## config.mk

```make
export PLATFORM = asap7
export DESIGN_NAME = radix_str_seq
export DESIGN_NICKNAME = d
export VERILOG_FILES = /design/src/rtl/radix_pkg.sv /design/src/rtl/radix_char_decode.sv /design/src/rtl/radix_str_seq.sv
export SDC_FILE = /design/constraint.sdc
export NUM_CORES = 1
export LEC_CHECK = 0
export ABC_AREA = 1
export CORE_MARGIN = 2.5
export CORE_UTILIZATION = 58
export CORNER = WC
export DETAILED_ROUTE_END_ITERATION = 7
export DONT_BUFFER_PORTS = 1
export GPL_TIMING_DRIVEN = 0
export PLACE_DENSITY = 0.73
export SLEW_MARGIN = 20
export SYNTH_ARGS = -nofsm -noshare
export SYNTH_HDL_FRONTEND = slang
export SYNTH_SLANG_ARGS = --single-unit
```

## constraint.sdc

```tcl
# times in ps, capacitances in fF
create_clock -name clk -period 2470 [get_ports clk]
set_input_delay 247 -clock clk [delete_from_list [all_inputs] [get_ports clk]]
set_output_delay 247 -clock clk [all_outputs]
set_load 1 [all_outputs]
```

## src/rtl/radix_pkg.sv

```systemverilog
// rtl/radix_pkg.sv - shared types and constants for the serial ASCII radix converter
package radix_pkg;

    typedef enum logic [1:0] {
        ST_IDLE = 2'd0,
        ST_SCAN = 2'd1,
        ST_DONE = 2'd2
    } state_t;

    localparam logic [4:0] BASE_MIN = 5'd2;
    localparam logic [4:0] BASE_MAX = 5'd16;

    localparam logic [7:0] ASCII_NUL = 8'h00;
    localparam logic [7:0] ASCII_0   = 8'h30;
    localparam logic [7:0] ASCII_9   = 8'h39;
    localparam logic [7:0] ASCII_UA  = 8'h41;
    localparam logic [7:0] ASCII_UF  = 8'h46;
    localparam logic [7:0] ASCII_LA  = 8'h61;
    localparam logic [7:0] ASCII_LF  = 8'h66;

endpackage

```

## src/rtl/radix_char_decode.sv

```systemverilog
// rtl/radix_char_decode.sv - combinational ASCII digit decoder with radix range check
module radix_char_decode
    import radix_pkg::*;
(
    input  logic [7:0] chr,
    input  logic [4:0] base,
    output logic [3:0] digit,
    output logic       is_nul,
    output logic       legal
);

    logic is_digit;

    always_comb begin
        digit    = 4'd0;
        is_digit = 1'b0;
        is_nul   = (chr == ASCII_NUL);
        if (chr >= ASCII_0 && chr <= ASCII_9) begin
            digit    = 4'(chr - ASCII_0);
            is_digit = 1'b1;
        end else if (chr >= ASCII_UA && chr <= ASCII_UF) begin
            digit    = 4'(chr - ASCII_UA + 8'd10);
            is_digit = 1'b1;
        end else if (chr >= ASCII_LA && chr <= ASCII_LF) begin
            digit    = 4'(chr - ASCII_LA + 8'd10);
            is_digit = 1'b1;
        end
        // NUL is never legal here; leading-pad skipping is decided by the caller
        legal = is_digit && ({1'b0, digit} < base);
    end

endmodule

```

## src/rtl/radix_str_seq.sv

```systemverilog
// rtl/radix_str_seq.sv - serial ASCII-to-binary converter; RADIX_STR_SEQ_OVF_DET_EN enables overflow abort
module radix_str_seq
    import radix_pkg::*;
#(
    parameter int NCHAR = 16,
    parameter int OUT_W = 32
) (
    input  logic               clk,
    input  logic               rst_n,
    input  logic               in_valid,
    output logic               in_ready,
    input  logic [8*NCHAR-1:0] num_str,
    input  logic [4:0]         base,
    output logic               out_valid,
    input  logic               out_ready,
    output logic [OUT_W-1:0]   decimal,
    output logic               err_base,
    output logic               err_char,
    output logic               err_ovf,
    output logic               busy
);

    localparam int IDX_W = (NCHAR > 1) ? $clog2(NCHAR) : 1;

    state_t             state;
    logic [8*NCHAR-1:0] shreg;
    logic [4:0]         base_q;
    logic               base_bad;
    logic [IDX_W-1:0]   idx;
    logic [OUT_W-1:0]   acc;
    logic               seen_digit;
    logic [OUT_W-1:0]   acc_next;
    logic               last_char;

    logic [3:0] dec_digit;
    logic       dec_is_nul;
    logic       dec_legal;

    radix_char_decode u_decode (
        .chr    (shreg[8*NCHAR-1 -: 8]),
        .base   (base_q),
        .digit  (dec_digit),
        .is_nul (dec_is_nul),
        .legal  (dec_legal)
    );

    assign last_char = (idx == '0);
    assign in_ready  = (state == ST_IDLE);
    assign out_valid = (state == ST_DONE);
    assign busy      = (state != ST_IDLE);

`ifdef RADIX_STR_SEQ_OVF_DET_EN
    localparam int PW = OUT_W + 5;
    logic [PW-1:0] prod_wide;
    logic          ovf;
    logic          err_ovf_q;

    assign prod_wide = PW'(acc) * PW'(base_q) + PW'(dec_digit);
    assign acc_next  = prod_wide[OUT_W-1:0];
    assign ovf       = |prod_wide[PW-1:OUT_W];
    assign err_ovf   = err_ovf_q;
`else
    assign acc_next  = acc * OUT_W'(base_q) + OUT_W'(dec_digit);
    assign err_ovf   = 1'b0;
`endif

    always_ff @(posedge clk) begin
        if (!rst_n) begin
            state      <= ST_IDLE;
            shreg      <= '0;
            base_q     <= '0;
            base_bad   <= 1'b0;
            idx        <= '0;
            acc        <= '0;
            seen_digit <= 1'b0;
            decimal    <= '0;
            err_base   <= 1'b0;
            err_char   <= 1'b0;
`ifdef RADIX_STR_SEQ_OVF_DET_EN
            err_ovf_q  <= 1'b0;
`endif
        end else begin
            case (state)
                ST_IDLE: begin
                    if (in_valid) begin
                        shreg      <= num_str;
                        base_q     <= base;
                        base_bad   <= (base < BASE_MIN) || (base > BASE_MAX);
                        idx        <= IDX_W'(NCHAR - 1);
                        acc        <= '0;
                        seen_digit <= 1'b0;
                        decimal    <= '0;
                        err_base   <= 1'b0;
                        err_char   <= 1'b0;
`ifdef RADIX_STR_SEQ_OVF_DET_EN
                        err_ovf_q  <= 1'b0;
`endif
                        state      <= ST_SCAN;
                    end
                end
                ST_SCAN: begin
                    shreg <= shreg << 8;
                    idx   <= idx - IDX_W'(1);
                    // Bad base is reported on the first scan cycle so it lands one cycle after accept
                    if (base_bad) begin
                        err_base <= 1'b1;
                        state    <= ST_DONE;
                    end else if (dec_is_nul && !seen_digit) begin
                        if (last_char) begin
                            decimal <= acc;
                            state   <= ST_DONE;
                        end
                    end else if (!dec_legal) begin
                        err_char <= 1'b1;
                        acc      <= '0;
                        state    <= ST_DONE;
`ifdef RADIX_STR_SEQ_OVF_DET_EN
                    end else if (ovf) begin
                        err_ovf_q <= 1'b1;
                        acc       <= '0;
                        state     <= ST_DONE;
`endif
                    end else begin
                        acc        <= acc_next;
                        seen_digit <= 1'b1;
                        if (last_char) begin
                            decimal <= acc_next;
                            state   <= ST_DONE;
                        end
                    end
                end
                ST_DONE: begin
                    if (out_ready) begin
                        state <= ST_IDLE;
                    end
                end
                default: state <= ST_IDLE;
            endcase
        end
    end

endmodule

```

## asap7_excerpts/config.mk

```make
# Some lines of asap7/config.mk
# A value set with ?= is a default, which the design's own settings replace.
export DONT_USE_CELLS          = *x1p*_ASAP7* *xp*_ASAP7*
export DONT_USE_CELLS          += SDF* ICG*
export MIN_ROUTING_LAYER       ?= M2
export MIN_CLK_ROUTING_LAYER   ?= M4
export MAX_ROUTING_LAYER       ?= M7
```

## asap7_excerpts/tech.lef

```lef
# Some lines of asap7/lef/asap7_tech_1x_201209.lef
LAYER M2
  TYPE ROUTING ;
  DIRECTION HORIZONTAL ;
  WIDTH 0.018 ;
  PITCH 0.045 0.036 ;
END M2
LAYER M3
  TYPE ROUTING ;
  DIRECTION VERTICAL ;
  PITCH 0.036 ;
  WIDTH 0.018 ;
END M3
LAYER M4
  TYPE ROUTING ;
  DIRECTION HORIZONTAL ;
  PITCH 0.048 ;
  WIDTH 0.024 ;
END M4
LAYER M5
  TYPE ROUTING ;
  DIRECTION VERTICAL ;
  PITCH 0.048 ;
  WIDTH 0.024 ;
END M5
LAYER M6
  TYPE ROUTING ;
  DIRECTION HORIZONTAL ;
  PITCH 0.064 ;
  WIDTH 0.032 ;
END M6
LAYER M7
  TYPE ROUTING ;
  DIRECTION VERTICAL ;
  PITCH 0.064 ;
  WIDTH 0.032 ;
  TYPE ROUTING ;
  DIRECTION VERTICAL ;
END M7
# Some lines of asap7/lef/asap7sc7p5t_28_R_1x_220121a.lef
SITE asap7sc7p5t
  CLASS CORE ;
  SIZE 0.054 BY 0.270 ;
END asap7sc7p5t
```

## asap7_excerpts/setRC.tcl

```tcl
# Some lines of asap7/setRC.tcl
# kohm/um and fF/um, for estimates until the routed wires are extracted.
set_layer_rc -layer M2 -resistance 4.62311E-02 -capacitance 1.84542E-01
set_layer_rc -layer M3 -resistance 3.63251E-02 -capacitance 1.53955E-01
set_layer_rc -layer M4 -resistance 2.03083E-02 -capacitance 1.89434E-01
set_layer_rc -layer M5 -resistance 1.93005E-02 -capacitance 1.71593E-01
set_layer_rc -layer M6 -resistance 1.18619E-02 -capacitance 1.76146E-01
set_layer_rc -layer M7 -resistance 1.25311E-02 -capacitance 1.47030E-01
set_wire_rc -signal -resistance 3.23151E-02 -capacitance 1.73323E-01
set_wire_rc -clock -resistance 5.13971E-02 -capacitance 1.44549E-01
```

## asap7_excerpts/cells.lib

```liberty
/* Excerpt of the cell library that the flow read, with its values unchanged. Cells: for some kinds
   of gate, the type with the most total area after synthesis of the first run. It also covers part
   of the worst setup path after layout of the first run. Delay tables are given for some arcs of
   that path. All files have the units and conditions of the first. Everything else is left out. */
/* asap7/lib/NLDM/asap7sc7p5t_AO_RVT_SS_nldm_211120.lib.gz */
library (asap7sc7p5t_AO_RVT_SS_nldm_211120) {
  delay_model : table_lookup;
  capacitive_load_unit (1,ff);
  leakage_power_unit : "1pW";
  time_unit : "1ps";
  voltage_unit : "1V";
  nom_temperature : 100;
  nom_voltage : 0.63;
  operating_conditions (PVT_0P63V_100C) {
    process : 1;
    temperature : 100;
    voltage : 0.63;
  }
  cell (AO21x1_ASAP7_75t_R) {
    area : 0.08748;
    leakage_power () {
      value : 1595.57;
    }
    pin (Y) {
      direction : output;
      function : "(A1 * A2) + (B)";
      max_capacitance : 46.08;
    }
    pin (A1) {
      direction : input;
      capacitance : 0.514506;
      rise_capacitance : 0.514506;
      fall_capacitance : 0.50706;
    }
    pin (A2) {
      direction : input;
      capacitance : 0.528252;
      rise_capacitance : 0.528014;
      fall_capacitance : 0.528252;
    }
    pin (B) {
      direction : input;
      capacitance : 0.529141;
      rise_capacitance : 0.525341;
      fall_capacitance : 0.529141;
    }
  }
}
/* asap7/lib/NLDM/asap7sc7p5t_INVBUF_RVT_SS_nldm_220122.lib.gz */
library (asap7sc7p5t_INVBUF_RVT_SS_nldm_211120) {
  lu_table_template (delay_template_7x7_x1) {
    variable_1 : input_net_transition;
    variable_2 : total_output_net_capacitance;
  }
  cell (BUFx2_ASAP7_75t_R) {
    area : 0.0729;
    leakage_power () {
      value : 1885.9;
    }
    pin (Y) {
      direction : output;
      function : "A";
      max_capacitance : 92.16;
    }
    pin (A) {
      direction : input;
      capacitance : 0.5065;
      rise_capacitance : 0.5065;
      fall_capacitance : 0.506375;
    }
  }
  cell (INVx1_ASAP7_75t_R) {
    area : 0.04374;
    pin (Y) {
      direction : output;
      function : "!A";
      max_capacitance : 46.08;
      timing () {
        related_pin : "A";
        timing_sense : negative_unate;
        timing_type : combinational;
        cell_rise (delay_template_7x7_x1) {
          index_1 ("5, 10, 20, 40, 80, 160, 320");
          index_2 ("0.72, 1.44, 2.88, 5.76, 11.52, 23.04, 46.08");
          values ( \
            "9.93603, 14.6233, 23.8787, 42.3144, 79.1168, 152.711, 299.817", \
            "11.7055, 16.4251, 25.6911, 44.1006, 80.8881, 154.471, 301.598", \
            "15.21, 20.0288, 29.3156, 47.7034, 84.4857, 158.116, 305.027", \
            "20.1677, 26.8262, 36.9058, 55.3468, 92.0173, 165.379, 312.396", \
            "26.7299, 36.0015, 49.924, 70.5385, 107.323, 180.453, 327.172", \
            "35.0102, 47.861, 67.3146, 96.2208, 137.845, 211.234, 357.597", \
            "45.5214, 63.2034, 89.6068, 130.32, 188.379, 272.288, 419.513" \
          );
        }
      }
    }
    pin (A) {
      direction : input;
      capacitance : 0.578766;
      rise_capacitance : 0.578766;
      fall_capacitance : 0.578112;
    }
  }
}
/* asap7/lib/NLDM/asap7sc7p5t_SEQ_RVT_SS_nldm_220123.lib */
library (asap7sc7p5t_SEQ_RVT_SS_nldm_220123) {
  cell (DFFHQNx1_ASAP7_75t_R) {
    area : 0.2916;
    leakage_power () {
      value : 3148.24;
    }
    pin (QN) {
      direction : output;
      function : "IQN";
      max_capacitance : 46.08;
    }
    pin (CLK) {
      direction : input;
      capacitance : 0.446638;
      rise_capacitance : 0.446567;
      fall_capacitance : 0.446638;
    }
    pin (D) {
      direction : input;
      capacitance : 0.524726;
      rise_capacitance : 0.524726;
      fall_capacitance : 0.518657;
    }
    ff (IQN,IQNN) {
      clocked_on : "CLK";
      next_state : "!D";
    }
  }
}
/* asap7/lib/NLDM/asap7sc7p5t_SIMPLE_RVT_SS_nldm_211120.lib.gz */
library (asap7sc7p5t_SIMPLE_RVT_SS_nldm_211120) {
  lu_table_template (delay_template_7x7_x1) {
    variable_1 : input_net_transition;
    variable_2 : total_output_net_capacitance;
  }
  cell (NAND2x1_ASAP7_75t_R) {
    area : 0.08748;
    leakage_power () {
      value : 1019.9;
    }
    pin (Y) {
      direction : output;
      function : "(!A) + (!B)";
      max_capacitance : 46.08;
      timing () {
        related_pin : "A";
        timing_sense : negative_unate;
        timing_type : combinational;
        cell_fall (delay_template_7x7_x1) {
          index_1 ("5, 10, 20, 40, 80, 160, 320");
          index_2 ("0.72, 1.44, 2.88, 5.76, 11.52, 23.04, 46.08");
          values ( \
            "10.402, 13.6025, 19.934, 32.554, 57.7606, 108.158, 208.919", \
            "12.0322, 15.2586, 21.6163, 34.2424, 59.4611, 109.865, 210.637", \
            "14.6827, 18.1063, 24.5065, 37.1576, 62.3612, 112.783, 213.525", \
            "18.3263, 22.4295, 29.7093, 42.6, 67.7948, 118.3, 218.948", \
            "23.3257, 28.7459, 37.6811, 52.6073, 78.271, 128.941, 229.611", \
            "28.8695, 36.6375, 48.7152, 67.6634, 98.083, 150.588, 250.867", \
            "33.6787, 45.0014, 62.3365, 88.6727, 127.749, 188.975, 294.827" \
          );
        }
      }
    }
    pin (A) {
      direction : input;
      capacitance : 0.924899;
      rise_capacitance : 0.924899;
      fall_capacitance : 0.89242;
    }
    pin (B) {
      direction : input;
      capacitance : 0.924444;
      rise_capacitance : 0.924352;
      fall_capacitance : 0.924444;
    }
  }
  cell (NOR2x1_ASAP7_75t_R) {
    area : 0.08748;
    leakage_power () {
      value : 1352.53;
    }
    pin (Y) {
      direction : output;
      function : "(!A * !B)";
      max_capacitance : 46.08;
    }
    pin (A) {
      direction : input;
      capacitance : 0.940205;
      rise_capacitance : 0.913092;
      fall_capacitance : 0.940205;
    }
    pin (B) {
      direction : input;
      capacitance : 0.955654;
      rise_capacitance : 0.955654;
      fall_capacitance : 0.953931;
    }
  }
}
```

== The excerpt's cells in the synthesized netlist of the first run ==
Cells by type
  DFFHQNx1: number 207, area 60.361 um2
  NOR2x1: number 304, area 26.594 um2
  BUFx2: number 276, area 20.120 um2
  NAND2x1: number 197, area 17.234 um2
  AO21x1: number 196, area 17.146 um2
  INVx1: number 240, area 10.498 um2
  other types (29): number 672, area 85.789 um2
  all cells: number 2092, area 237.741 um2

== Slew, load and delay along the final worst setup path of the first run ==
Loads are pin plus wire capacitance. Wire resistance can move a delay away from a plain table lookup.
Start of the path
  path type: reg2reg
  launch clock arrival: 149.7 ps
Arc by arc
  DFFHQNx1: pins CLK->QN, transitions rise->rise, input wire delay 0.0 ps, input slew 23.5 ps, output load 4.52 fF, arc delay 107.3 ps, arrival at the output 257.0 ps
  BUFx2: pins A->Y, transitions rise->rise, input wire delay 1.0 ps, input slew 84.0 ps, output load 11.74 fF, arc delay 80.8 ps, arrival at the output 338.8 ps
  BUFx2: pins A->Y, transitions rise->rise, input wire delay 1.1 ps, input slew 94.3 ps, output load 14.13 fF, arc delay 89.2 ps, arrival at the output 429.1 ps
  NOR2x1: pins B->Y, transitions rise->fall, input wire delay 4.3 ps, input slew 113.9 ps, output load 1.44 fF, arc delay 40.8 ps, arrival at the output 474.2 ps
  FAx1: pins CI->SN, transitions fall->fall, input wire delay 0.1 ps, input slew 41.0 ps, output load 0.78 fF, arc delay 67.9 ps, arrival at the output 542.1 ps
  INVx1: pins A->Y, transitions fall->rise, input wire delay 0.1 ps, input slew 44.5 ps, output load 1.88 fF, arc delay 31.0 ps, arrival at the output 573.2 ps
  FAx1: pins B->SN, transitions rise->fall, input wire delay 0.0 ps, input slew 38.2 ps, output load 0.66 fF, arc delay 64.3 ps, arrival at the output 637.5 ps
  INVx1: pins A->Y, transitions fall->rise, input wire delay 0.0 ps, input slew 39.0 ps, output load 1.52 fF, arc delay 27.0 ps, arrival at the output 664.6 ps
  FAx1: pins CI->SN, transitions rise->fall, input wire delay 0.1 ps, input slew 32.0 ps, output load 2.06 fF, arc delay 104.2 ps, arrival at the output 768.9 ps
  XOR2x2: pins B->Y, transitions fall->rise, input wire delay 0.2 ps, input slew 102.6 ps, output load 2.94 fF, arc delay 79.8 ps, arrival at the output 848.9 ps
  AND2x2: pins B->Y, transitions rise->rise, input wire delay 0.4 ps, input slew 32.2 ps, output load 3.06 fF, arc delay 42.9 ps, arrival at the output 892.2 ps
  AND2x2: pins B->Y, transitions rise->rise, input wire delay 0.3 ps, input slew 30.1 ps, output load 1.41 fF, arc delay 35.9 ps, arrival at the output 928.4 ps
  AND2x2: pins B->Y, transitions rise->rise, input wire delay 0.2 ps, input slew 18.4 ps, output load 1.04 fF, arc delay 30.7 ps, arrival at the output 959.3 ps
  NAND2x1: pins A->Y, transitions rise->fall, input wire delay 0.0 ps, input slew 15.4 ps, output load 1.26 fF, arc delay 15.9 ps, arrival at the output 975.3 ps
  AO21x1: pins A1->Y, transitions fall->fall, input wire delay 0.1 ps, input slew 30.7 ps, output load 2.25 fF, arc delay 46.0 ps, arrival at the output 1021.4 ps
  NAND2x1: pins B->Y, transitions fall->rise, input wire delay 0.4 ps, input slew 31.0 ps, output load 1.91 fF, arc delay 29.3 ps, arrival at the output 1051.2 ps
  AOI21x1: pins A2->Y, transitions rise->fall, input wire delay 0.2 ps, input slew 38.6 ps, output load 0.89 fF, arc delay 19.2 ps, arrival at the output 1070.6 ps
  XNOR2x2: pins B->Y, transitions fall->rise, input wire delay 0.1 ps, input slew 20.3 ps, output load 1.84 fF, arc delay 48.2 ps, arrival at the output 1118.9 ps
  NAND2x1: pins B->Y, transitions rise->fall, input wire delay 0.2 ps, input slew 22.6 ps, output load 0.60 fF, arc delay 13.5 ps, arrival at the output 1132.7 ps
  OA21x2: pins B->Y, transitions fall->fall, input wire delay 0.0 ps, input slew 23.3 ps, output load 1.26 fF, arc delay 30.9 ps, arrival at the output 1163.6 ps
  OR3x1: pins A->Y, transitions fall->fall, input wire delay 0.2 ps, input slew 18.4 ps, output load 0.96 fF, arc delay 44.7 ps, arrival at the output 1208.5 ps
  AOI21x1: pins A2->Y, transitions fall->rise, input wire delay 0.1 ps, input slew 22.3 ps, output load 0.82 fF, arc delay 20.0 ps, arrival at the output 1228.5 ps
End of the path
  data arrival time: 1228.6 ps
  required time: 2583.8 ps
  path slack: 1355.2 ps

==> results of run 1 <==
metal layers:
layer	track usage, %	wire length (um)	up-vias
M7	0	0	-
M6	0	0	0
M5	3.520	324	0
M4	4.781	724	206
M3	21.38	2737	976
M2	19.52	1754	9158
M1	-	-	6441
power by group through the flow:
stage | clock network [uW] | logic [uW] | registers [uW]
finish | 73.0 | 72.3 | 98.0
global route | 76.7 | 75.4 | 98.4
CTS | 73.7 | 72.1 | 98.0
global placement | 0 | 71.2 | 100
detailed placement | 0 | 71.8 | 100
floorplan | 0 | 62.3 | 99.7
path summary, 6_finish.rpt:
path	start	endpoint	slack [ps]	depth (start not counted)
worst min-delay path	base_bad	base_bad	95	1
worst max-delay path	base_q[2]	decimal[26]	1355	21
worst max register to register	base_q[2]	decimal[26]	1355	21
worst min register to register	base_bad	base_bad	95	1
Yosys cell counts (7+ instances only):
library cell  instances
DFFHQNx1            207
OA21x2               38
AND3x1               35
AOI21x1              62
OA211x2             114
OR3x1                25
AND2x2               97
AOI211x1             13
INVx1               240
XNOR2x2              12
FAx1                 82
NAND2x1             197
OAI21x1              38
BUFx2               276
BUFx3                 7
AO21x1              196
XOR2x2               86
AO32x1               34
NOR2x1              304
worst max-delay path: stages (launching register included):
cell      delay [ps]
DFFHQNx1         107
BUFx2             81
BUFx2             89
NOR2x1            41
FAx1              68
INVx1             31
FAx1              64
INVx1             27
FAx1             104
XOR2x2            80
AND2x2            43
AND2x2            36
AND2x2            31
NAND2x1           16
AO21x1            46
NAND2x1           29
AOI21x1           19
XNOR2x2           48
NAND2x1           14
OA21x2            31
OR3x1             45
AOI21x1           20
logic make-up after synthesis:
group	count (synthesis)	synth area share, %
AND/OR/NAND/NOR	677	25.32
buffers and inverters	525	13.22
AO/OA/AOI/OAI	500	22.29
flip-flops	207	25.39
XOR/XNOR	98	6.611
adder cells (fa/ha/maj)	84	7.151
other	1	0.01840
metrics by stage:
| stage | utilization, % | hold slack [ps] | cell area, um^2 | power, uW | setup slack, ps |
|---|---|---|---|---|---|
| after floorplan | - | 88.34 | 237.7 | 162.0 | 1493 |
| after global placement | 59.99 | 93.38 | 242.1 | 171.7 | 1392 |
| after detailed placement | 59.99 | 94.62 | 242.1 | 172.2 | 1384 |
| after CTS | 61.82 | 96.13 | 249.4 | 243.7 | 1367 |
| after global routing | 61.82 | 95.71 | 249.4 | 250.5 | 1318 |
| final | 61.82 | 95.13 | 249.4 | 243.3 | 1355 |
flip-flops by register name, indices dropped and copies added, names as in the netlist:
signal      cells
err_base        1
err_char        1
acc            32
state           2
seen_digit      1
decimal        32
base_q          5
shreg         128
base_bad        1
idx             4
final cells by class:
class / count / area (um^2)
Clock buffer: 46 / 7.246
Inverter: 241 / 10.56
Fill cell: 2242 / 154.1
Tap cell: 148 / 4.316
Clock inverter: 2 / 0.1458
Sequential cell: 207 / 60.36
Multi-Input combinational cell: 1359 / 145.9
Buffer: 284 / 20.88
Tie cell: 1 / 0.04374
==> results.sh, run 1 <==
export IMPL_area_growth_pct=4.925
export IMPL_ant_nets=0
export IMPL_crit_arrival_ps=1229
export IMPL_fp_coreArea_um2=403.5
export IMPL_finalCritPeriodShare_pct=45.13
export IMPL_yosysWarningCount=1
export IMPL_clock_sinks=207
export IMPL_initial_core_util_pct=58.92
export IMPL_syn_nets=2311
export IMPL_final_common_cell="NOR2x1"
export IMPL_placed_cells=2240
export IMPL_final_cell_mix="304 x NOR2x1, 286 x BUFx2, 240 x INVx1, 207 x DFFHQNx1, 197 x NAND2x1"
export IMPL_cts_buffers=27
export IMPL_synth_area_top_cells="DFFHQNx1 25%, NOR2x1 11%, BUFx2 8.5%"
export IMPL_grt_pass1_wl_um=8358
export IMPL_nets=2340
export IMPL_overflow=0
export IMPL_place_congestion=0.6119
export IMPL_cts_resized_gates=0
export IMPL_synthesis_area_um2=237.7
export IMPL_synth_top_cell_area_share_pct=25.39
export IMPL_cts_root_buffer="BUFx4"
export IMPL_grt_total_usage_pct=10.12
export IMPL_dieArea_um2=637.3
export IMPL_synth_cell_type_count=35
export IMPL_p_sw_share_pct=30.97
export IMPL_vias=16780
export IMPL_drt_total_wl_um=5540
export IMPL_cts_tree="built"
export IMPL_skew_ps=17.05
export IMPL_path_max_fanout=10
export IMPL_max_slew_margin_pct=58.06
export IMPL_max_freq_mhz=897.0
export IMPL_die_x_um=25.25
export IMPL_drt_initial_drc_count=360
export IMPL_syn_inst=2092
export IMPL_finalHoldViolCount=0
export IMPL_finalCriticalPeriod_ps=1115
export IMPL_rows=74
export IMPL_grt_pass1_vias=16140
export IMPL_maxSlewViolCount=0
export IMPL_hp_class="flip-flop to flip-flop"
export IMPL_firstDrtPassIters=4
export IMPL_via_per_inst=7.334
export IMPL_drv_cap=0
export IMPL_synth_top_flop_cell="DFFHQNx1"
export IMPL_cts_hold_buf=0
export IMPL_crit_path_start_kind="flip-flop"
export IMPL_required_ps=2584
export IMPL_seqPwrFrac_pct=40.3
export IMPL_wire_per_inst_um=2.421
export IMPL_seq_area_frac_synth_pct=25.39
export IMPL_worst_slew_pin_slew_ps=134.2
export IMPL_cp_end_kind="flip-flop"
export IMPL_drive_gt1_share_pct=32.24
export IMPL_design_portCount=175
export IMPL_switchingPower_uw=75.35
export IMPL_finalSetupViolations=0
export IMPL_pwr_share_clk_pct=30.0
export IMPL_p_comb_share_pct=29.7
export IMPL_die_h_um=25.25
export IMPL_cts_htree_levels=1
export IMPL_instances_no_fill=2288
export IMPL_power_density_nw_per_um2=975.2
export IMPL_status="finished clean"
export IMPL_yosys_area_top_type="DFFHQNx1"
export IMPL_io_buffers=0
export IMPL_cts_setup_buffers=0
export IMPL_cellLeakagePower_uw=3.189
export IMPL_internal_power_uw=164.7
export IMPL_ir_drop_uv=440.4
export IMPL_yosys_register_bits=207
export IMPL_grt_max_degree=13
export IMPL_n_antenna_cell=0
export IMPL_rsz0062_at_grt="false"
export IMPL_dp_hpwl_um=4395
export IMPL_tns_ps=0
export IMPL_ys_async_sr_fraction_pct=0
export IMPL_clk_path_buf_depth=3
export IMPL_path_clk_slew_ps=24
export IMPL_avgSynthCellArea_um2=0.1136
export IMPL_worstSkewPairLatency_ps=151
export IMPL_drc=0
export IMPL_critPathKind="flip-flop to flip-flop"
Note: power is estimated with default switching activity, not from simulation.
==> run 2: changes to the inputs <==
--- a/config.mk
+++ b/config.mk
@@ -5,14 +5,14 @@
 export SDC_FILE = /design/constraint.sdc
 export NUM_CORES = 1
 export LEC_CHECK = 0
-export ABC_AREA = 1
+export ABC_AREA = 0
 export CORE_MARGIN = 2.5
 export CORE_UTILIZATION = 58
 export CORNER = WC
 export DETAILED_ROUTE_END_ITERATION = 7
 export DONT_BUFFER_PORTS = 1
 export GPL_TIMING_DRIVEN = 0
-export PLACE_DENSITY = 0.73
+export PLACE_DENSITY = 0.76
 export SLEW_MARGIN = 20
 export SYNTH_ARGS = -nofsm -noshare
 export SYNTH_HDL_FRONTEND = slang
==> constraint.sdc (replaced) <==
# times in ps, capacitances in fF
create_clock -name clk -period 990 [get_ports clk]
set_input_delay 99 -clock clk [delete_from_list [all_inputs] [get_ports clk]]
set_output_delay 99 -clock clk [all_outputs]
set_load 1 [all_outputs]
==> results.sh, run 2 <==
export IMPL_startpoint="shreg[126]"
export IMPL_switchingPower_uw=187.7
export IMPL_crit_top_cell="FAx1"
export IMPL_drv_cap=0
export IMPL_synth_fa_ha_area_share_pct=9.156
export IMPL_grt_total_usage_pct=10.92
export IMPL_biggestRegsByFlops="shreg (128), acc (32), decimal (32)"
export IMPL_synth_area_top_cells="DFFHQNx1 26%, AOI211x1 9.2%, OA211x2 7.9%"
export IMPL_synth_compound_area_share_pct=27.13
export IMPL_fillCellCount=1904
export IMPL_wirelength_m2_um=1910
export IMPL_synth_comb_area_leader="compound AO/OA/AOI/OAI gates"
export IMPL_crit_arrival_ps=1259
export IMPL_pwr_share_clk_pct=29.3
export IMPL_drive_gt1_share_pct=44.18
export IMPL_yosysMostFrequentCell="DFFHQNx1"
export IMPL_top_layer="M5"
export IMPL_power_density_nw_per_um2=2281
export IMPL_r2r_end="decimal[30]"
export IMPL_syn_nets=2046
export IMPL_drc=0
export IMPL_wl_m4_um=783
export IMPL_rows=73
export IMPL_instances_no_fill=2235
export IMPL_avgSynthCellArea_um2=0.1275
export IMPL_top_register="shreg"
export IMPL_dieArea_um2=627.1
export IMPL_wire_per_inst_um=2.618
export IMPL_synth_top_cell_area_share_pct=25.91
export IMPL_overflow=0
export IMPL_place_congestion=0.6082
export IMPL_yosys_register_bits=207
export IMPL_ys_async_sr_fraction_pct=0
export IMPL_violations="setup timing"
export IMPL_endpoint="decimal[30]"
export IMPL_via_per_inst=7.918
export IMPL_initial_core_util_pct=59.16
export IMPL_n_antenna_cell=0
export IMPL_wl_m3_um=2901
export IMPL_area_growth_pct=12.42
export IMPL_yosysWarningCount=1
export IMPL_reg2reg_from="shreg[126]"
export IMPL_drt_initial_drc_count=587
export IMPL_seq_area_frac_synth_pct=25.91
export IMPL_p_sw_share_pct=31.41
export IMPL_cts_htree_levels=1
export IMPL_die_h_um=25.04
export IMPL_finalHoldViolCount=0
export IMPL_drt_total_wl_um=5852
export IMPL_final_util_pct=66.51
export IMPL_path_max_fanout=6
export IMPL_skew_ps=13.02
export IMPL_cellLeakagePower_uw=3.251
export IMPL_ant_nets=0
export IMPL_crit_path_start_kind="flip-flop"
export IMPL_critPathSlowestCell="FAx1"
export IMPL_path_clk_slew_ps=24
export IMPL_syn_inst=1827
export IMPL_maxSlewViolCount=0
export IMPL_slowest_delay_ps=95
export IMPL_cts_tree="built"
export IMPL_clock_sinks=207
export IMPL_grt_max_degree=14
export IMPL_max_freq_mhz=879.8
export IMPL_seqPwrFrac_pct=40.7
export IMPL_place_area_um2=237.8
export IMPL_synth_top_flop_cell="DFFHQNx1"
export IMPL_yosys_area_top_type="DFFHQNx1"
export IMPL_postLayoutCellArea_um2=261.9
export IMPL_status="finished with violations"
export IMPL_finalCritPeriodShare_pct=114.8
export IMPL_worstSkewPairLatency_ps=152
export IMPL_dp_hpwl_um=4347
export IMPL_vias=17700
export IMPL_rsz0062_at_grt="true"
export IMPL_crit_chain="BUFx6f > AND2x4 > AO33x2 > OA211x2 > INVx2 > FAx1 > XOR2x2 > FAx1 > INVx1 > FAx1 > MAJx2 > MAJx2 > OA21x2 > OR5x1 > AO21x1 > AO31x2 > AND2x4 > AO21x1 > OR5x1 > AOI21x1"
export IMPL_largest_reg_flops=128
export IMPL_grt_pass1_wl_um=8831
export IMPL_worst_slew_pin_slew_ps=221.8
export IMPL_cts_root_buffer="BUFx4"
export IMPL_firstDrtPassIters=4
export IMPL_clk_path_buf_depth=3
export IMPL_final_common_cell="BUFx2"
export IMPL_cp_end_kind="flip-flop"
export IMPL_ir_drop_uv=1067
export IMPL_finalSetupViolations=39
export IMPL_internal_power_uw=406.6
export IMPL_required_ps=1112
export IMPL_design_portCount=175
export IMPL_hp_class="input pin to flip-flop"
export IMPL_synth_xor_area_share_pct=7.034
export IMPL_placed_cells=1973
export IMPL_max_slew_margin_pct=30.67
export IMPL_io_buffers=0
export IMPL_worstRegToRegCells=20
export IMPL_critPathKind="flip-flop to flip-flop"
export IMPL_regToRegSetupSlack_ps=-147
export IMPL_grt_pass1_vias=16510
export IMPL_finalCriticalPeriod_ps=1137
export IMPL_synth_cell_type_count=48
export IMPL_nets=2290
export IMPL_p_comb_share_pct=29.9
export IMPL_synthTopCellsByCount="207 x DFFHQNx1, 186 x INVx1, 166 x NAND2x1"
export IMPL_synth_simple_gate_area_share_pct=21.36
export IMPL_final_cell_mix="343 x BUFx2, 207 x DFFHQNx1, 184 x INVx1, 165 x NAND2x1, 158 x OA211x2"
export IMPL_synthesis_area_um2=233.0
export IMPL_setup_slack_ps=-146.6
export IMPL_fp_coreArea_um2=393.8
export IMPL_cts_buffers=27
export IMPL_die_x_um=25.04
## run 2: metal layers
metal	GRT usage, %	vias to the layer above
M5	2.928	0
M2	22.83	9741
M4	4.148	196
M7	0	-
M6	0	0
M1	-	6495
M3	22.99	1264
## run 2: worst max-delay path, delay by kind of cell (launching register included)
kind | cells | cell delay (ps)
AO/OA/AOI/OAI | 7 | 309
XOR/XNOR | 1 | 75
adder cells (fa/ha/maj) | 5 | 316
buffers and inverters | 3 | 92
flip-flops | 1 | 81
AND/OR/NAND/NOR | 4 | 228
## run 2: how the worst min path moves through the flow
stage	from	endpoint	slack, ps	cells past startpoint
2_1_floorplan	decimal[31]	decimal[31]	74	1
3_3_place_gp	decimal[16]	decimal[16]	77	1
3_5_place_dp	decimal[16]	decimal[16]	77	1
4_1_cts	out_ready	state[1]	5	4
5_1_grt	num_str[4]	shreg[4]	0.3	3
6_report	num_str[3]	shreg[3]	10	3
## run 2: power groups by stage
stage	combinational [uW]	sequential (uW)	clock, uW
3_5_place_dp	162	250	0
5_1_grt	186	244	183
6_report	179	243	175
3_3_place_gp	160	250	0
2_1_floorplan	137	247	0
4_1_cts	177	243	175
## run 2: area by class of cell
type | instances | area [um^2] | share of cell area [%]
flip-flops and latches | 207 | 60.36 | 23.05
inverters | 186 | 8.165 | 3.118
well taps | 146 | 4.257 | 1.626
repair buffers | 221 | 16.59 | 6.335
tie cells | 1 | 0.04374 | 0.01670
multi-input cells | 1252 | 151.3 | 57.75
clock buffers | 43 | 6.692 | 2.555
plain buffers | 175 | 14.24 | 5.439
clock inverters | 4 | 0.2916 | 0.1113
## run 2: kinds of logic (layout without fill, tap and decap cells)
family / Yosys count / after routing
other: 1 / 1
XOR/XNOR: 102 / 102
AO/OA/AOI/OAI: 477 / 477
adder cells (fa/ha/maj): 117 / 117
AND/OR/NAND/NOR: 556 / 556
flip-flops: 207 / 207
buffers and inverters: 367 / 629
## run 2: timing repair
action	in CTS	in global routing
hold endpoints to repair	133	5
gates cloned	1	0
setup buffers	66	18
hold buffers	133	5
endpoints found under the setup margin	42	42
pin swaps	55	28
resized for setup	33	9
## run 2: metrics by stage
stage               hold slack, ps  worst slack [ps]  TNS, ps  total power, uW
floorplan                    74.33            -102.3   -893.9            384.7
global placement             76.55            -165.8    -3053            410.2
detailed placement           76.99            -188.1    -3691            411.4
CTS                          4.569            -116.2    -1624            595.4
global route                0.2965            -157.1    -3533            613.7
finish                       9.735            -146.6    -2679            597.5
==> run 3: changes to the inputs <==
--- a/config.mk
+++ b/config.mk
@@ -9,6 +9,7 @@
 export CORE_MARGIN = 2.5
 export CORE_UTILIZATION = 58
 export CORNER = WC
+export CTS_BUF_LIST = BUFx2_ASAP7_75t_R
 export DETAILED_ROUTE_END_ITERATION = 7
 export DONT_BUFFER_PORTS = 1
 export GPL_TIMING_DRIVEN = 0
==> results.sh, run 3 (same netlist as run 2, synthesis figures left out) <==
export IMPL_postLayoutCellArea_um2=269.7
export IMPL_multi_input_comb_area_um2=151.4
export IMPL_drive_gt1_share_pct=48.15
export IMPL_worstSkewPairLatency_ps=162
export IMPL_maxSlewViolCount=0
export IMPL_via_per_inst=7.799
export IMPL_overflow=0
export IMPL_seqPwrFrac_pct=43.4
export IMPL_finalCritPeriodShare_pct=115.2
export IMPL_ant_nets=0
export IMPL_crit_chain="BUFx6f > AND3x4 > BUFx3 > AO21x1 > OA211x2 > INVx2 > FAx1 > XOR2x2 > FAx1 > INVx1 > FAx1 > MAJx2 > MAJx2 > OA21x2 > OR5x1 > AO21x1 > AO31x2 > AND2x4 > AO21x1 > OR5x1 > AOI21x1"
export IMPL_skew_ps=22.55
export IMPL_cts_buffers=39
export IMPL_cellLeakagePower_uw=3.320
export IMPL_drc=0
export IMPL_seq_area_um2=60.36
export IMPL_rows=73
export IMPL_die_x_um=25.04
export IMPL_max_slew_margin_pct=24.36
export IMPL_cp_end_kind="flip-flop"
export IMPL_internal_power_uw=358.4
export IMPL_fillCellCount=1866
export IMPL_max_freq_mhz=876.5
export IMPL_top_register="shreg"
export IMPL_m3_usage_pct=23.69
export IMPL_hold_worst_slack_ps=23.82
export IMPL_power_density_nw_per_um2=2072
export IMPL_hp_class="input pin to flip-flop"
export IMPL_nets=2435
export IMPL_critPathKind="flip-flop to flip-flop"
export IMPL_finalHoldViolCount=0
export IMPL_busiest_layer="M3"
export IMPL_biggestRegsByFlops="shreg (128), acc (32), decimal (32)"
export IMPL_final_common_cell="BUFx2"
export IMPL_finalSetupViolations=40
export IMPL_gr_usage_m2_pct=22.84
export IMPL_path_clk_slew_ps=44
export IMPL_area_growth_pct=15.78
export IMPL_io_buffers=0
export IMPL_finalCriticalPeriod_ps=1141
export IMPL_cts_htree_levels=2
export IMPL_violations="setup timing"
export IMPL_grt_total_usage_pct=11.24
export IMPL_status="finished with violations"
export IMPL_worst_slew_pin_slew_ps=242.0
export IMPL_firstDrtPassIters=4
export IMPL_critical_path_buf_inv_count=4
export IMPL_place_congestion=0.6082
export IMPL_n_antenna_cell=0
export IMPL_place_area_um2=237.8
export IMPL_drv_cap=0
export IMPL_clock_sinks=207
export IMPL_grt_use_m4_pct=4.897
export IMPL_vias=18630
export IMPL_cts_root_buffer="BUFx2"
export IMPL_switchingPower_uw=197.2
export IMPL_design_portCount=175
export IMPL_fp_coreArea_um2=393.8
export IMPL_cp_top_family="adder cells"
export IMPL_pwr_share_clk_pct=22.1
export IMPL_drt_total_wl_um=6216
export IMPL_p_sw_share_pct=35.28
export IMPL_wire_per_inst_um=2.602
export IMPL_grt_pass1_wl_um=9043
export IMPL_final_util_pct=68.49
export IMPL_drt_initial_drc_count=431
export IMPL_crit_arrival_ps=1268
export IMPL_p_comb_share_pct=34.6
export IMPL_grt_pass1_vias=17000
export IMPL_crit_path_start_kind="flip-flop"
export IMPL_dieArea_um2=627.1
export IMPL_largest_reg_flops=128
export IMPL_clk_path_buf_depth=3
export IMPL_regToRegSetupSlack_ps=-151
export IMPL_ir_drop_uv=897.1
export IMPL_initial_core_util_pct=59.16
export IMPL_dp_hpwl_um=4347
export IMPL_die_h_um=25.04
export IMPL_critPathSlowestCell="FAx1"
export IMPL_required_ps=1117
export IMPL_rsz0062_at_grt="true"
export IMPL_cts_tree="built"
export IMPL_grt_max_degree=12
export IMPL_final_cell_mix="523 x BUFx2, 207 x DFFHQNx1, 184 x INVx1, 163 x NAND2x1, 158 x OA211x2"
export IMPL_slowest_delay_ps=91
export IMPL_path_max_fanout=5
export IMPL_setup_slack_ps=-150.9
-- run 3: changes by cell type in the layout (fill, tap and decap cells not counted), sizes merged --
| cell | before | now |
|---|---|---|
| BUF | 439 | 582 |
| INV | 190 | 201 |
-- run 3: timing repair --
| action | CTS | global route |
|---|---|---|
| pin swaps | 51 | 21 |
| setup buffers | 70 | 12 |
| gates resized for setup | 31 | 6 |
| setup endpoints to repair | 43 | 45 |
| hold endpoints to repair | 133 | 61 |
| hold buffers | 210 | 61 |
-- run 3: final cells by class --
cell class              instances  area share [%]
well taps                     146           1.578
multi-input cells            1252           56.15
clock inverters                15          0.3514
flip-flops and latches        207           22.38
clock buffers                  53           1.432
repair buffers                352           9.719
inverters                     186           3.027
tie cells                       1         0.01622
plain buffers                 177           5.351
-- run 3: worst min-delay path: stages --
cell and delay, ps:
BUFx2 25, NAND2x1 16, BUFx2 25, OA211x2 33, AOI211x1 14
-- run 3: worst paths after layout --
| path | start | endpoint | cells after the start |
|---|---|---|---|
| setup / recovery | shreg[124] | decimal[30] | 21 |
| hold / removal | num_str[67] | shreg[67] | 5 |
| setup reg to reg | shreg[124] | decimal[30] | 21 |
| hold reg to reg | decimal[16] | decimal[16] | 1 |
-- run 3: power groups by stage --
stage / combinational, uW / clock (uW) / sequential (uW)
finish: 193 / 123 / 242
floorplan: 137 / 0 / 247
global placement: 160 / 0 / 250
global route: 200 / 132 / 243
detailed placement: 162 / 0 / 250
CTS: 186 / 123 / 242
-- run 3: metal layers --
metal / wire length (um) / vias to the layer above
M7: 0 / -
M6: 0 / 0
M5: 270 / 2
M4: 889 / 229
M3: 3123 / 1436
M2: 1931 / 10170
M1: - / 6793
-- run 3: through the flow --
stage / setup TNS [ps] / worst slack, ps / std cells / power (uW)
2_1_floorplan: -893.9 / -102.3 / 1827 / 384.7
3_3_place_gp: -3053 / -165.8 / 1973 / 410.2
3_5_place_dp: -3691 / -188.1 / 1973 / 411.4
4_1_cts: -1783 / -126.9 / 2318 / 549.7
5_1_grt: -3662 / -171.7 / 2389 / 575.2
6_report: -2637 / -150.9 / 2389 / 558.8
